**config.mk**
```make
export PLATFORM = asap7
export DESIGN_NAME = mem_ctrl
export DESIGN_NICKNAME = d
export VERILOG_FILES = /design/src/rtl/mem_ctrl.sv
export SDC_FILE = /design/constraint.sdc
export NUM_CORES = 1
export LEC_CHECK = 0
export ABC_AREA = 1
export BUFFER_PORTS_ARGS = -buffer_cell BUFx2_ASAP7_75t_R
export CAP_MARGIN = 25
export CELL_PAD_IN_SITES_DETAIL_PLACEMENT = 1
export CELL_PAD_IN_SITES_GLOBAL_PLACEMENT = 1
export CORE_ASPECT_RATIO = 1.2
export CORE_MARGIN = 1.2
export CORE_UTILIZATION = 45
export CORNER = BC
export CTS_BUF_LIST = BUFx16f_ASAP7_75t_R
export CTS_CLUSTER_SIZE = 16
export DETAILED_ROUTE_END_ITERATION = 16
export GPL_TIMING_DRIVEN = 0
export PLACE_DENSITY = 0.84
export SKIP_CTS_REPAIR_TIMING = 1
export SLEW_MARGIN = 20
export SYNTH_ARGS = -nofsm -noshare
export SYNTH_HDL_FRONTEND = slang
export SYNTH_SLANG_ARGS = --single-unit
```
**constraint.sdc**
```tcl
# times in ps, capacitances in fF
create_clock -name clk -period 255 [get_ports clk]
set_input_delay 25.5 -clock clk [delete_from_list [all_inputs] [get_ports clk]]
set_output_delay 25.5 -clock clk [all_outputs]
set_load 1 [all_outputs]
```
**src/rtl/mem_ctrl.sv**
```systemverilog
// Byte-serial memory controller: serves data load/store requests and instruction
// fetches over an 8-bit synchronous RAM port, data requests taking priority.
module mem_ctrl (
  input  logic        clk,
  input  logic        rst,
  input  logic        mem_req,
  input  logic [31:0] mem_req_addr,
  input  logic [31:0] mem_req_data,
  input  logic [3:0]  mem_req_type,
  output logic        mem_busy,
  output logic        mem_done,
  output logic [31:0] mem_rdata,
  input  logic        if_req,
  input  logic [31:0] if_addr,
  output logic        if_done,
  output logic [31:0] if_inst,
  input  logic [7:0]  ram_din,
  output logic [7:0]  ram_dout,
  output logic [31:0] ram_a,
  output logic        ram_wr
);
  localparam logic [3:0] LB = 4'd1, LH = 4'd2, LW = 4'd3, LBU = 4'd4, LHU = 4'd5,
                         SB = 4'd6, SH = 4'd7, SW = 4'd8;

  typedef enum logic [1:0] {IDLE, READ, WRITE, DONE} state_t;

  state_t      state, state_nx;
  logic [31:0] addr_q, addr_nx, data_q, data_nx, word_q, word_nx;
  logic [3:0]  type_q, type_nx;
  logic        fetch_q, fetch_nx;
  logic [2:0]  n_q, n_nx, cnt, cnt_nx;
  logic [1:0]  bi;
  logic        mem_done_nx, if_done_nx, ram_wr_nx;
  logic [31:0] mem_rdata_nx, if_inst_nx, ram_a_nx;
  logic [7:0]  ram_dout_nx;

  function automatic logic [2:0] width_of(input logic [3:0] t);
    case (t)
      LB, LBU, SB: width_of = 3'd1;
      LH, LHU, SH: width_of = 3'd2;
      default:     width_of = 3'd4;
    endcase
  endfunction

  function automatic logic [31:0] extend(input logic [3:0] t, input logic [31:0] w);
    case (t)
      LB:      extend = {{24{w[7]}}, w[7:0]};
      LH:      extend = {{16{w[15]}}, w[15:0]};
      LBU:     extend = {24'd0, w[7:0]};
      LHU:     extend = {16'd0, w[15:0]};
      default: extend = w;
    endcase
  endfunction

  // READ runs one cycle past the last address: cnt is the number of addresses
  // already presented, and ram_din carries byte cnt-1 in the current cycle.
  always_comb begin
    state_nx     = state;
    addr_nx      = addr_q;
    data_nx      = data_q;
    type_nx      = type_q;
    fetch_nx     = fetch_q;
    n_nx         = n_q;
    cnt_nx       = cnt;
    word_nx      = word_q;
    mem_done_nx  = 1'b0;
    if_done_nx   = 1'b0;
    mem_rdata_nx = mem_rdata;
    if_inst_nx   = if_inst;
    ram_a_nx     = '0;
    ram_dout_nx  = '0;
    ram_wr_nx    = 1'b0;
    bi           = 2'd0;
    case (state)
      IDLE: begin
        if (mem_req) begin
          addr_nx  = mem_req_addr;
          data_nx  = mem_req_data;
          type_nx  = mem_req_type;
          fetch_nx = 1'b0;
          n_nx     = width_of(mem_req_type);
          cnt_nx   = '0;
          word_nx  = '0;
          if (mem_req_type >= LB && mem_req_type <= LHU) begin
            state_nx = READ;
            ram_a_nx = mem_req_addr;
          end else if (mem_req_type >= SB && mem_req_type <= SW) begin
            state_nx    = WRITE;
            ram_a_nx    = mem_req_addr;
            ram_dout_nx = mem_req_data[7:0];
            ram_wr_nx   = 1'b1;
          end else begin
            state_nx     = DONE;
            mem_done_nx  = 1'b1;
            mem_rdata_nx = '0;
          end
        end else if (if_req) begin
          addr_nx  = if_addr;
          type_nx  = LW;
          fetch_nx = 1'b1;
          n_nx     = 3'd4;
          cnt_nx   = '0;
          word_nx  = '0;
          state_nx = READ;
          ram_a_nx = if_addr;
        end
      end
      READ: begin
        if (cnt != 3'd0) begin
          bi = cnt[1:0] - 2'd1;
          word_nx[{bi, 3'b000} +: 8] = ram_din;
        end
        if (cnt == n_q) begin
          state_nx = DONE;
          if (fetch_q) begin
            if_done_nx = 1'b1;
            if_inst_nx = word_nx;
          end else begin
            mem_done_nx  = 1'b1;
            mem_rdata_nx = extend(type_q, word_nx);
          end
        end else begin
          cnt_nx = cnt + 3'd1;
          if (cnt + 3'd1 < n_q) ram_a_nx = addr_q + 32'(cnt + 3'd1);
        end
      end
      WRITE: begin
        if (cnt == n_q - 3'd1) begin
          state_nx    = DONE;
          mem_done_nx = 1'b1;
        end else begin
          cnt_nx      = cnt + 3'd1;
          bi          = cnt[1:0] + 2'd1;
          ram_a_nx    = addr_q + 32'(cnt + 3'd1);
          ram_dout_nx = data_q[{bi, 3'b000} +: 8];
          ram_wr_nx   = 1'b1;
        end
      end
      DONE: state_nx = IDLE;
      default: state_nx = IDLE;
    endcase
  end

  always_ff @(posedge clk) begin
    if (rst) begin
      state     <= IDLE;
      addr_q    <= '0;
      data_q    <= '0;
      type_q    <= '0;
      fetch_q   <= 1'b0;
      n_q       <= '0;
      cnt       <= '0;
      word_q    <= '0;
      mem_busy  <= 1'b0;
      mem_done  <= 1'b0;
      mem_rdata <= '0;
      if_done   <= 1'b0;
      if_inst   <= '0;
      ram_a     <= '0;
      ram_dout  <= '0;
      ram_wr    <= 1'b0;
    end else begin
      state     <= state_nx;
      addr_q    <= addr_nx;
      data_q    <= data_nx;
      type_q    <= type_nx;
      fetch_q   <= fetch_nx;
      n_q       <= n_nx;
      cnt       <= cnt_nx;
      word_q    <= word_nx;
      mem_busy  <= (state_nx != IDLE);
      mem_done  <= mem_done_nx;
      mem_rdata <= mem_rdata_nx;
      if_done   <= if_done_nx;
      if_inst   <= if_inst_nx;
      ram_a     <= ram_a_nx;
      ram_dout  <= ram_dout_nx;
      ram_wr    <= ram_wr_nx;
    end
  end
endmodule

```
==> reports/qor.json, run 1 <==
{
  "sta": {
    "setup-violations-final": 0,
    "timing.final.crit_period_ps": 248,
    "post-route-period-util_pct": 97.2,
    "setup_ws_ps": 7.11,
    "setup_repair_after_global_routing_missed_its_margin": "no",
    "finalClockSkew_ps": 5.10,
    "worst_hold_slack_ps": 2.56,
    "worst-slew-pin-transition_ps": 63.6,
    "slew-limit-headroom_pct": 80.1,
    "fmax_mhz": 4030,
    "final-max-slew-violation-count": 0,
    "hold_violations": 0
  },
  "synthesis": {
    "postSynthCellCount": 1469,
    "syn_avg_cell_area_um2": 0.118,
    "synth_seq_area_share_pct": 36.5,
    "mappedNetlistArea_um2": 173,
    "ys.flop_type": "DFFHQNx1",
    "number_of_distinct_library_cells_after_synthesis": 35,
    "synth.ff_latch_count": 217,
    "synth-warning-count": 1,
    "postSynthNetCount": 1582,
    "synth-async-reset-ratio_pct": 0
  },
  "drt": {
    "vias": 13426,
    "detail-route-antenna-nets": 0,
    "drt_pre_antenna_iters": 3,
    "detail_route.wirelength_um": 4580,
    "drt-wirelength-per-cell_um": 2.36,
    "drc": 0,
    "drtIter0Drc": 228,
    "via_per_inst": 6.92
  },
  "run_status": {
    "outcome": "completed"
  },
  "floorplanning": {
    "floorplan.rows": 79,
    "design.core.area_um2": 380,
    "io_pins": 220,
    "design.die.area_um2": 485,
    "die_width_um": 20.3,
    "initial_core_utilization_pct": 45.6,
    "die_y_um": 23.9
  },
  "cells_and_area": {
    "layout.nets": 1895,
    "layout-drive-gt1-share_pct": 38.2,
    "diodes": 0,
    "final.fill_count": 2823,
    "layout-area-overhead-vs-synth_pct": 18.6
  },
  "grt": {
    "first_global_vias": 12858,
    "track_usage_pct": 10.9,
    "global_route.usage.m4_pct": 1.95,
    "gr-usage-m2_pct": 23.3,
    "grt_max_degree": 17,
    "globalRoute.totalOverflow": 0,
    "use_m3_pct": 24.9,
    "globalRoute.busiestLayer": "M3",
    "global_route_wire_length_before_repair_um": 6790
  },
  "clocking": {
    "clock_sinks": 217,
    "tritoncts_buffer_count": 17,
    "cts_tree": "built",
    "clk-insertion-delay-late_ps": 55,
    "cts_root_buf": "BUFx16f",
    "htreeDepth": 1,
    "max-clock-path-buffers": 3,
    "worst_path_clk_slew_ps": 11
  },
  "critical_path": {
    "setup.worst_path.class": "reg -> reg",
    "timing.critical_path.arrival_ps": 288,
    "cp-start-kind": "register",
    "worst_path_max_delay_cell": "DFFHQNx1",
    "crit_start": "cnt[1]$_SDFFE_PP0P_",
    "regToRegStartpoint": "cnt[1]$_SDFFE_PP0P_",
    "cp.required_ps": 295,
    "worstPathBufferInverterCount": 3,
    "worstPathCellList": "BUFx6f, BUFx6f, NOR2x2, NOR2x1, AOI21x1, NAND3x2, NOR2x2, NAND2x2, INVx3, NAND3x1, NAND2x1, AOI21x1",
    "timing.critical_path.fanout_max": 10,
    "cp_peak_stage_delay_ps": 42,
    "cpLargestDelayFamily": "simple AND/OR/NAND/NOR gates",
    "setup.worst_path.end_class": "register"
  },
  "place": {
    "place_congestion": 0.557,
    "placement.setup.worst_slack_ps": -14.7,
    "buffers_on_ports": 218,
    "dp_hpwl_um": 3570
  },
  "power": {
    "p_per_area_nw_per_um2": 20000,
    "leakage_nw": 131,
    "power.ir.vdd_worst_mv": 6.37
  },
  "hold_path": {
    "hp-class": "in -> reg",
    "timing.hold.worst.start": "mem_req_type[0]"
  },
  "flow_run": {
    "number_of_max_cap_violations": 0
  }
}
## power by group
part	internal, mW	switching (mW)
sequential	1.55	0.113
combinational	0.608	0.759
clock	0.610	0.483
total	2.76	1.35
## registers in the layout (all words and copies together), names as in the netlist, 4 cells and up
name       cells
type_q         4
word_q        32
mem_rdata     32
addr_q        32
data_q        32
if_inst       32
ram_dout       8
ram_a         32
## cells in the final DEF (no fill, tap or decap), drive strengths merged
cell type	count
AND2	75
OA21	128
AND5	2
DFFHQN	217
AOI22	2
XOR2	8
XNOR2	1
OR5	1
OR3	4
NAND2	127
AND4	3
BUF	401
AOI221	2
INV	230
OR2	11
NAND3	14
OR4	5
FA	1
AND3	65
NOR2	136
OAI21	38
AOI21	84
OA211	36
AO21	164
AO22	26
## tightest hold or removal path: cells and delay by family
kind / cells / cell delay [ps]
buf+inv: 2 / 25
compound gates: 1 / 16
## routing by layer
metal	wire (µm)	share of wire, %
M7	0	0
M6	0	0
M5	177	3.9
M4	329	7.2
M3	2370	52
M2	1700	37
## synthesized netlist by cell type (3+ instances only)
library cell,count,area (µm²)
XOR2x2,6,0.962
AND4x1,3,0.306
AO22x1,26,3.41
OA21x2,128,13.1
NOR2x2,5,0.729
OR3x1,4,0.350
AO21x1,164,14.3
BUFx2,76,5.54
OA211x2,36,4.20
NAND2x1,123,10.8
DFFHQNx1,217,63.3
BUFx3,4,0.350
OR4x1,5,0.510
INVx2,4,0.233
AND3x1,65,5.69
NAND2x2,4,0.583
INVx1,222,9.71
AOI21x1,84,9.80
BUFx6f,8,1.17
AND2x2,75,6.56
OAI21x1,38,4.43
OR2x2,11,0.962
NOR2x1,131,11.5
NAND3x1,13,2.08
## final cells by class
cell class | count | area [µm²] | area share (%)
plain buffers | 89 | 7.57 | 3.68
clock buffers | 17 | 5.45 | 2.65
clock inverters | 1 | 0.117 | 0.0567
inverters | 229 | 10.2 | 4.95
multi-input cells | 933 | 92.5 | 45.0
flip-flops and latches | 217 | 63.3 | 30.8
well taps | 158 | 4.61 | 2.24
repair buffers | 295 | 21.8 | 10.6
## metrics by stage
stage | area (µm²) | power (mW) | utilization [%] | setup TNS, ps | std cells
floorplan | 173 | 2.74 | - | 0 | 1469
global placement | 194 | 3.00 | 51.0 | -215 | 1845
detailed placement | 194 | 3.02 | 51.0 | -319 | 1845
CTS | 199 | 4.09 | 52.5 | -330 | 1863
global route | 206 | 4.23 | 54.1 | 0 | 1939
finish | 206 | 4.12 | 54.1 | 0 | 1939
## cells by family after synthesis
logic type,after synthesis,share of synthesized area (%)
AND/OR/NAND/NOR,443,23.4
buffers and inverters,319,10.2
flip-flops,217,36.5
XOR/XNOR,9,0.850
AO/OA/AOI/OAI,480,28.8
adder cells (fa/ha/maj),1,0.118
## final timing paths
path | endpoint | slack (ps) | depth (start not counted)
max | ram_a[31]$_SDFF_PP0_ | 7 | 12
min | type_q[0]$_SDFFE_PP0P_ | 3 | 3
max reg2reg | ram_a[31]$_SDFF_PP0_ | 7 | 12
min reg2reg | mem_rdata[3]$_SDFFE_PP0P_ | 36 | 1
Power figures use the tool's default switching activity.
==> run 2, diff against run 1 <==
Settings changed: RECOVER_POWER from default to 100.
==> run 2 against run 1 <==
Net effect: critical path depth is 1 higher; first-iteration DRC count decreased by 4.8%; clock power hardly changed; clock-buffer cell count unchanged.
==> reports/qor.json, run 2 (synthesis gave the netlist of run 1 again) <==
{
  "run_status": {
    "outcome": {"value": "completed", "change": "unchanged"}
  },
  "critical_path": {
    "setup.worst_path.class": {"value": "reg -> reg", "change": "unchanged"},
    "timing.critical_path.fanout_max": {"value": 10, "change": "unchanged"},
    "cp_peak_stage_delay": {"value": 41, "unit": "ps", "change": "was 42 ps"},
    "worstPathCellList": {"value": "BUFx6f, BUFx2, NAND2x1, NAND2x1, OA21x2, AND2x2, NAND2x2, OA21x2, BUFx6f, BUFx12f, OAI21x1, NOR2x1, NOR2x1", "change": "was BUFx6f, BUFx6f, NOR2x2, NOR2x1, AOI21x1, NAND3x2, NOR2x2, NAND2x2, INVx3, NAND3x1, NAND2x1, AOI21x1"},
    "timing.critical_path.arrival": {"value": 301, "unit": "ps", "change": "was 288 ps"},
    "cp.required": {"value": 308, "unit": "ps", "change": "was 295 ps"},
    "worstPathBufferInverterCount": {"value": 4, "change": "was 3"},
    "setup.worst_path.end_class": {"value": "register", "change": "unchanged"},
    "cpLargestDelayFamily": {"value": "simple AND/OR/NAND/NOR gates", "change": "unchanged"},
    "worst_path_max_delay_cell": {"value": "DFFHQNx1", "change": "unchanged"},
    "cp-start-kind": {"value": "register", "change": "unchanged"}
  },
  "floorplanning": {
    "io_pins": {"value": 220, "change": "unchanged"},
    "initial_core_utilization": {"value": 45.6, "unit": "%", "change": "unchanged"},
    "design.die.area": {"value": 485, "unit": "µm²", "change": "unchanged"},
    "floorplan.rows": {"value": 79, "change": "unchanged"},
    "design.core.area": {"value": 380, "unit": "µm²", "change": "unchanged"},
    "die_width": {"value": 20.3, "unit": "µm", "change": "unchanged"},
    "die_y": {"value": 23.9, "unit": "µm", "change": "unchanged"}
  },
  "cells_and_area": {
    "layout-drive-gt1-share": {"value": 38.2, "unit": "%", "change": "unchanged"},
    "final_common_cell": {"value": "BUFx2", "change": "unchanged"},
    "layout.nets": {"value": 1895, "change": "unchanged"},
    "layout.cells.most_common_list": {"value": "354 x BUFx2, 222 x INVx1, 216 x DFFHQNx1", "change": "was 351 x BUFx2, 222 x INVx1, 216 x DFFHQNx1"},
    "diodes": {"value": 0, "change": "unchanged"},
    "final_cell_area_excluding_filler_cells": {"value": 206, "unit": "µm²", "change": "about the same"},
    "layout-area-overhead-vs-synth": {"value": 18.6, "unit": "%", "change": "about the same"},
    "final.fill_count": {"value": 2824, "change": "was 2823"},
    "final-instance-count-excl-fill": {"value": 1939, "change": "unchanged"}
  },
  "clocking": {
    "tritoncts_buffer_count": {"value": 17, "change": "unchanged"},
    "max-clock-path-buffers": {"value": 3, "change": "unchanged"},
    "htreeDepth": {"value": 1, "change": "unchanged"},
    "cts_tree": {"value": "built", "change": "unchanged"},
    "clk-insertion-delay-late": {"value": 55, "unit": "ps", "change": "about the same"},
    "worst_path_clk_slew": {"value": 11, "unit": "ps", "change": "about the same"},
    "clock_sinks": {"value": 217, "change": "unchanged"},
    "cts_root_buf": {"value": "BUFx16f", "change": "unchanged"}
  },
  "sta": {
    "slew-limit-headroom": {"value": 80.1, "unit": "%", "change": "about the same"},
    "timing.final.crit_period": {"value": 248, "unit": "ps", "change": "about the same"},
    "post-route-period-util": {"value": 97.3, "unit": "%", "change": "was 97.2%"},
    "setup-violations-final": {"value": 0, "change": "unchanged"},
    "final-max-slew-violation-count": {"value": 0, "change": "unchanged"},
    "setup_repair_after_global_routing_missed_its_margin": {"value": "no", "change": "unchanged"},
    "worst-slew-pin-transition": {"value": 63.7, "unit": "ps", "change": "was 63.6 ps"},
    "finalClockSkew": {"value": 5.10, "unit": "ps", "change": "about the same"},
    "hold_violations": {"value": 0, "change": "unchanged"},
    "fmax": {"value": 4030, "unit": "MHz", "change": "about the same"},
    "fin_tns_setup": {"value": 0, "unit": "ps", "change": "unchanged"}
  },
  "power": {
    "combinationalPowerShare": {"value": 33.2, "unit": "%", "change": "about the same"},
    "switching_power": {"value": 1.35, "unit": "mW", "change": "about the same"},
    "power.sequential.fraction": {"value": 40.3, "unit": "%", "change": "about the same"},
    "power.ir.vdd_worst": {"value": 6.36, "unit": "mV", "change": "was 6.37 mV"},
    "switching_power_as_a_share_of_total_power": {"value": 32.9, "unit": "%", "change": "about the same"},
    "p_per_area": {"value": 20000, "unit": "nW/µm²", "change": "about the same"},
    "internal_power": {"value": 2.76, "unit": "mW", "change": "about the same"},
    "clock_power_share": {"value": 26.5, "unit": "%", "change": "about the same"},
    "leakage": {"value": 131, "unit": "nW", "change": "about the same"}
  },
  "drt": {
    "drt-wirelength-per-cell": {"value": 2.36, "unit": "µm", "change": "about the same"},
    "drt_pre_antenna_iters": {"value": 3, "change": "unchanged"},
    "vias": {"value": 13432, "change": "was 13426"},
    "drtIter0Drc": {"value": 217, "change": "was 228"},
    "detail_route.wirelength": {"value": 4580, "unit": "µm", "change": "about the same"},
    "detail-route-antenna-nets": {"value": 0, "change": "unchanged"},
    "drc": {"value": 0, "change": "unchanged"},
    "via_per_inst": {"value": 6.93, "change": "was 6.92"}
  },
  "place": {
    "placedCellCount": {"value": 1845, "change": "unchanged"},
    "place_area": {"value": 194, "unit": "µm²", "change": "unchanged"},
    "place_congestion": {"value": 0.557, "change": "unchanged"},
    "buffers_on_ports": {"value": 218, "change": "unchanged"},
    "dp_hpwl": {"value": 3570, "unit": "µm", "change": "unchanged"}
  },
  "flow_run": {
    "number_of_max_cap_violations": {"value": 0, "change": "unchanged"}
  },
  "grt": {
    "first_global_vias": {"value": 12858, "change": "unchanged"},
    "grt_max_degree": {"value": 17, "change": "unchanged"},
    "globalRoute.totalOverflow": {"value": 0, "change": "unchanged"},
    "track_usage": {"value": 10.9, "unit": "%", "change": "unchanged"},
    "global_route_wire_length_before_repair": {"value": 6790, "unit": "µm", "change": "unchanged"}
  },
  "hold_path": {
    "hp-class": {"value": "in -> reg", "change": "unchanged"}
  }
}
[run 2: cell types whose count changed in the layout (fill, tap and decap cells not counted)]
cell,change
BUFx2,+3
BUFx3,-3
[run 2: path summary, 6_finish.rpt]
| path | start | end | slack (ps) | cells after the start |
|---|---|---|---|---|
| max | cnt[1]$_SDFFE_PP0P_ | mem_rdata[18]$_SDFFE_PP0P_ | 7 | 13 |
| min | mem_req_type[0] | type_q[0]$_SDFFE_PP0P_ | 3 | 3 |
| max reg2reg | cnt[1]$_SDFFE_PP0P_ | mem_rdata[18]$_SDFFE_PP0P_ | 7 | 13 |
| min reg2reg | mem_rdata[3]$_SDFFE_PP0P_ | mem_rdata[3]$_SDFFE_PP0P_ | 36 | 1 |
[run 2: per-layer routing]
layer	GRT usage (%)	vias to the layer above	routed length, µm
M5	2.42	0	177
M2	23.3	7317	1700
M6	0	0	0
M4	1.95	136	326
M1	-	5361	-
M3	24.9	618	2370
M7	0	-	0
[run 2: cell type report]
| type | instances | area (µm²) | area share, % |
|---|---|---|---|
| Clock inverter | 1 | 0.117 | 0.0568 |
| Timing Repair Buffer | 295 | 21.8 | 10.6 |
| Tap cell | 158 | 4.61 | 2.24 |
| Buffer | 89 | 7.57 | 3.68 |
| Multi-Input combinational cell | 933 | 92.5 | 45.0 |
| Clock buffer | 17 | 5.45 | 2.65 |
| Inverter | 229 | 10.2 | 4.95 |
| Sequential cell | 217 | 63.3 | 30.8 |
[run 2: metrics by stage]
step | total power [mW] | utilization [%] | hold WS (ps) | setup WS [ps]
global route | 4.23 | 54.1 | 1.12 | 0.672
floorplan | 2.74 | - | 31.1 | 16.9
finish | 4.12 | 54.1 | 2.56 | 6.79
global placement | 3.00 | 51.0 | 36.0 | -13.1
detailed placement | 3.02 | 51.0 | 36.2 | -14.7
CTS | 4.09 | 52.5 | -18.6 | -18.5
[run 2: worst register-to-register path: cells and delay by family (launching register included)]
kind	cells	stage delay [ps]
AND/OR/NAND/NOR	6	82
AO/OA/AOI/OAI	3	49
buffers and inverters	4	74
flip-flops	1	41
[run 2: power by group through the flow]
stage,clock network (mW),registers [mW],logic (mW)
after floorplan,0,1.68,1.05
after global placement,0,1.70,1.31
after detailed placement,0,1.70,1.32
after CTS,1.10,1.66,1.33
after global routing,1.14,1.67,1.43
final,1.09,1.66,1.37
==> run 3, diff against run 2 <==
Clock period 255 ps to 230 ps, I/O delays scaled along.
==> run 3 against run 2 <==
Net effect: the run now ends with negative setup slack unresolved; clock skew rose by 1.0 ps; setup slack got worse by 22 ps; combinational power rose by 22%; clock power rose by 11%; worst hold slack improved by 0.66 ps; wire length rose by 4.6%; maximum frequency rose by 1.2%; via count rose by 1.8%; final area rose by 3.4%; die area did not move.
==> reports/qor.json, run 3 (synthesis gave the netlist of run 1 again) <==
{
  "sta": {
    "fmax": {"value": 4080, "unit": "MHz", "change": "was 4030 MHz"},
    "setup-violations-final": {"value": 46, "change": "was 0"},
    "worst-slew-pin-transition": {"value": 57.5, "unit": "ps", "change": "was 63.7 ps"},
    "finalClockSkew": {"value": 6.14, "unit": "ps", "change": "was 5.10 ps"},
    "hold_violations": {"value": 0, "change": "unchanged"},
    "fin_tns_setup": {"value": -346, "unit": "ps", "change": "was 0 ps"},
    "post-route-period-util": {"value": 107, "unit": "%", "change": "was 97.3%"},
    "setup_ws": {"value": -15.4, "unit": "ps", "change": "was 6.79 ps"},
    "final-max-slew-violation-count": {"value": 0, "change": "unchanged"},
    "setup_repair_after_global_routing_missed_its_margin": {"value": "yes", "change": "was no"},
    "timing.final.crit_period": {"value": 245, "unit": "ps", "change": "was 248 ps"},
    "slew-limit-headroom": {"value": 82.0, "unit": "%", "change": "was 80.1%"}
  },
  "critical_path": {
    "cp.required": {"value": 269, "unit": "ps", "change": "was 308 ps"},
    "ff2ff_path_depth": {"value": 12, "change": "was 13"},
    "timing.critical_path.arrival": {"value": 285, "unit": "ps", "change": "was 301 ps"},
    "cp_peak_stage_delay": {"value": 43, "unit": "ps", "change": "was 41 ps"},
    "cp-start-kind": {"value": "register", "change": "unchanged"},
    "worstPathBufferInverterCount": {"value": 3, "change": "was 4"},
    "setup.worst_path.end_class": {"value": "register", "change": "unchanged"},
    "regToRegStartpoint": {"value": "cnt[1]$_SDFFE_PP0P_", "change": "unchanged"},
    "setup.reg_to_reg.worst_slack": {"value": -15, "unit": "ps", "change": "was 7 ps"},
    "worst-path-stages": {"value": 12, "change": "was 13"},
    "timing.critical_path.fanout_max": {"value": 6, "change": "was 10"},
    "crit_start": {"value": "cnt[1]$_SDFFE_PP0P_", "change": "unchanged"},
    "timing.rr.end": {"value": "ram_a[31]$_SDFF_PP0_", "change": "was mem_rdata[18]$_SDFFE_PP0P_"},
    "endpoint": {"value": "ram_a[31]$_SDFF_PP0_", "change": "was mem_rdata[18]$_SDFFE_PP0P_"},
    "worstPathCellList": {"value": "BUFx6f, BUFx12f, NOR2x2, NOR2x1, AOI21x1, NAND3x2, NOR2x2, NAND2x2, INVx3, NAND3x1, NAND2x1, AOI21x1", "change": "was BUFx6f, BUFx2, NAND2x1, NAND2x1, OA21x2, AND2x2, NAND2x2, OA21x2, BUFx6f, BUFx12f, OAI21x1, NOR2x1, NOR2x1"},
    "worst_path_max_delay_cell": {"value": "DFFHQNx1", "change": "unchanged"},
    "cpLargestDelayFamily": {"value": "simple AND/OR/NAND/NOR gates", "change": "unchanged"},
    "setup.worst_path.class": {"value": "reg -> reg", "change": "unchanged"}
  },
  "clocking": {
    "tritoncts_buffer_count": {"value": 17, "change": "unchanged"},
    "clock_sinks": {"value": 217, "change": "unchanged"},
    "clk-insertion-delay-late": {"value": 56, "unit": "ps", "change": "was 55 ps"},
    "cts_root_buf": {"value": "BUFx16f", "change": "unchanged"},
    "max-clock-path-buffers": {"value": 3, "change": "unchanged"},
    "cts_tree": {"value": "built", "change": "unchanged"},
    "htreeDepth": {"value": 1, "change": "unchanged"},
    "worst_path_clk_slew": {"value": 14, "unit": "ps", "change": "was 11 ps"}
  },
  "floorplanning": {
    "design.core.area": {"value": 380, "unit": "µm²", "change": "unchanged"},
    "initial_core_utilization": {"value": 45.6, "unit": "%", "change": "unchanged"},
    "io_pins": {"value": 220, "change": "unchanged"},
    "die_y": {"value": 23.9, "unit": "µm", "change": "unchanged"},
    "floorplan.rows": {"value": 79, "change": "unchanged"},
    "design.die.area": {"value": 485, "unit": "µm²", "change": "unchanged"},
    "die_width": {"value": 20.3, "unit": "µm", "change": "unchanged"}
  },
  "power": {
    "p_per_area": {"value": 22200, "unit": "nW/µm²", "change": "was 20000 nW/µm²"},
    "leakage": {"value": 141, "unit": "nW", "change": "was 131 nW"},
    "power.ir.vdd_worst": {"value": 7.66, "unit": "mV", "change": "was 6.36 mV"}
  },
  "run_status": {
    "failed_checks": "negative setup slack",
    "outcome": {"value": "finished with violations", "change": "was completed"}
  },
  "grt": {
    "first_global_vias": {"value": 12826, "change": "was 12858"},
    "global_route_wire_length_before_repair": {"value": 6800, "unit": "µm", "change": "was 6790 µm"},
    "grt_max_degree": {"value": 17, "change": "unchanged"},
    "globalRoute.totalOverflow": {"value": 0, "change": "unchanged"},
    "track_usage": {"value": 11.0, "unit": "%", "change": "was 10.9%"}
  },
  "place": {
    "buffers_on_ports": {"value": 218, "change": "unchanged"},
    "placedCellCount": {"value": 1845, "change": "unchanged"},
    "placement.setup.worst_slack": {"value": -42.0, "unit": "ps", "change": "was -14.7 ps"},
    "dp_hpwl": {"value": 3570, "unit": "µm", "change": "about the same"},
    "place_congestion": {"value": 0.553, "change": "was 0.557"},
    "place_area": {"value": 195, "unit": "µm²", "change": "was 194 µm²"}
  },
  "hold_path": {
    "hp-class": {"value": "in -> reg", "change": "unchanged"},
    "holdPathStages": {"value": 3, "change": "unchanged"}
  },
  "flow_run": {
    "number_of_max_cap_violations": {"value": 0, "change": "unchanged"}
  },
  "drt": {
    "via_per_inst": {"value": 6.92, "change": "was 6.93"},
    "drc": {"value": 0, "change": "unchanged"},
    "detail_route.wirelength": {"value": 4790, "unit": "µm", "change": "was 4580 µm"},
    "drt-wirelength-per-cell": {"value": 2.42, "unit": "µm", "change": "was 2.36 µm"},
    "drtIter0Drc": {"value": 190, "change": "was 217"},
    "drt_pre_antenna_iters": {"value": 4, "change": "was 3"},
    "detail-route-antenna-nets": {"value": 0, "change": "unchanged"},
    "vias": {"value": 13674, "change": "was 13432"}
  },
  "cells_and_area": {
    "final.fill_count": {"value": 2845, "change": "was 2824"},
    "layout-area-overhead-vs-synth": {"value": 22.7, "unit": "%", "change": "was 18.6%"},
    "layout-drive-gt1-share": {"value": 40.8, "unit": "%", "change": "was 38.2%"},
    "layout.nets": {"value": 1933, "change": "was 1895"},
    "layout.cells.most_common_list": {"value": "343 x BUFx2, 220 x INVx1, 214 x DFFHQNx1", "change": "was 354 x BUFx2, 222 x INVx1, 216 x DFFHQNx1"},
    "diodes": {"value": 0, "change": "unchanged"},
    "final_common_cell": {"value": "BUFx2", "change": "unchanged"},
    "final_cell_area_excluding_filler_cells": {"value": 213, "unit": "µm²", "change": "was 206 µm²"},
    "final-instance-count-excl-fill": {"value": 1977, "change": "was 1939"},
    "post-route-util": {"value": 55.9, "unit": "%", "change": "was 54.1%"}
  }
}
[run 3: changes by cell type in the layout (fill, tap and decap cells not counted), moves of 4 or more]
cell / delta
NAND2x2: +4
NAND2x1: -4
NOR2x1: -16
NOR2x2: +17
BUFx2: -11
BUFx4f: +4
BUFx12f: +10
BUFx3: +32
[run 3: metal layers]
metal  track usage, %  vias to the layer above  share of wire, %  wire (µm)
M1                  -                     5437                 -          -
M2               23.0                     7407                36       1730
M3               25.0                      690                53       2530
M4               2.23                      138               7.7        367
M5               2.74                        2               3.4        164
M6                  0                        0                 0          0
M7                  0                        -                 0          0
[run 3: final cells by class]
cell class	instances	area [µm²]	area share (%)
inverters	229	10.2	4.81
flip-flops and latches	217	63.3	29.8
well taps	158	4.61	2.17
plain buffers	90	8.84	4.16
clock inverters	1	0.117	0.0549
repair buffers	331	25.9	12.2
multi-input cells	934	94.1	44.3
clock buffers	17	5.45	2.57
[run 3: worst register-to-register path, stage delays in order (launching register included)]
cell and delay [ps]:
DFFHQNx1 43, BUFx6f 19, BUFx12f 15, NOR2x2 8, NOR2x1 10, AOI21x1 18
NAND3x2 27, NOR2x2 23, NAND2x2 24, INVx3 12, NAND3x1 12, NAND2x1 9
AOI21x1 11
[run 3: where the power goes]
part	internal [mW]	switching, mW	leakage (nW)	total, mW
registers	1.72	0.127	35.5	1.84
clock network	0.677	0.536	5.64	1.21
logic	0.772	0.894	100	1.67
[run 3: worst min-delay path by stage]
stage	endpoint	startpoint	slack, ps
after floorplan	data_q[10]$_SDFFE_PP0P_	mem_req_data[10]	29
after global placement	if_inst[31]$_SDFFE_PP0P_	if_inst[31]$_SDFFE_PP0P_	36
final	addr_q[19]$_SDFFE_PP0P_	if_addr[19]	3
after CTS	data_q[15]$_SDFFE_PP0P_	mem_req_data[15]	-21
after detailed placement	if_inst[18]$_SDFFE_PP0P_	if_inst[18]$_SDFFE_PP0P_	36
after global routing	addr_q[3]$_SDFFE_PP0P_	if_addr[3]	0.5
[run 3: metrics by stage]
| stage | total power, mW | hold WS [ps] |
|---|---|---|
| floorplan | 3.08 | 28.6 |
| global placement | 3.37 | 36.2 |
| detailed placement | 3.39 | 36.2 |
| CTS | 4.58 | -21.2 |
| global route | 4.84 | 0.460 |
| finish | 4.72 | 3.22 |
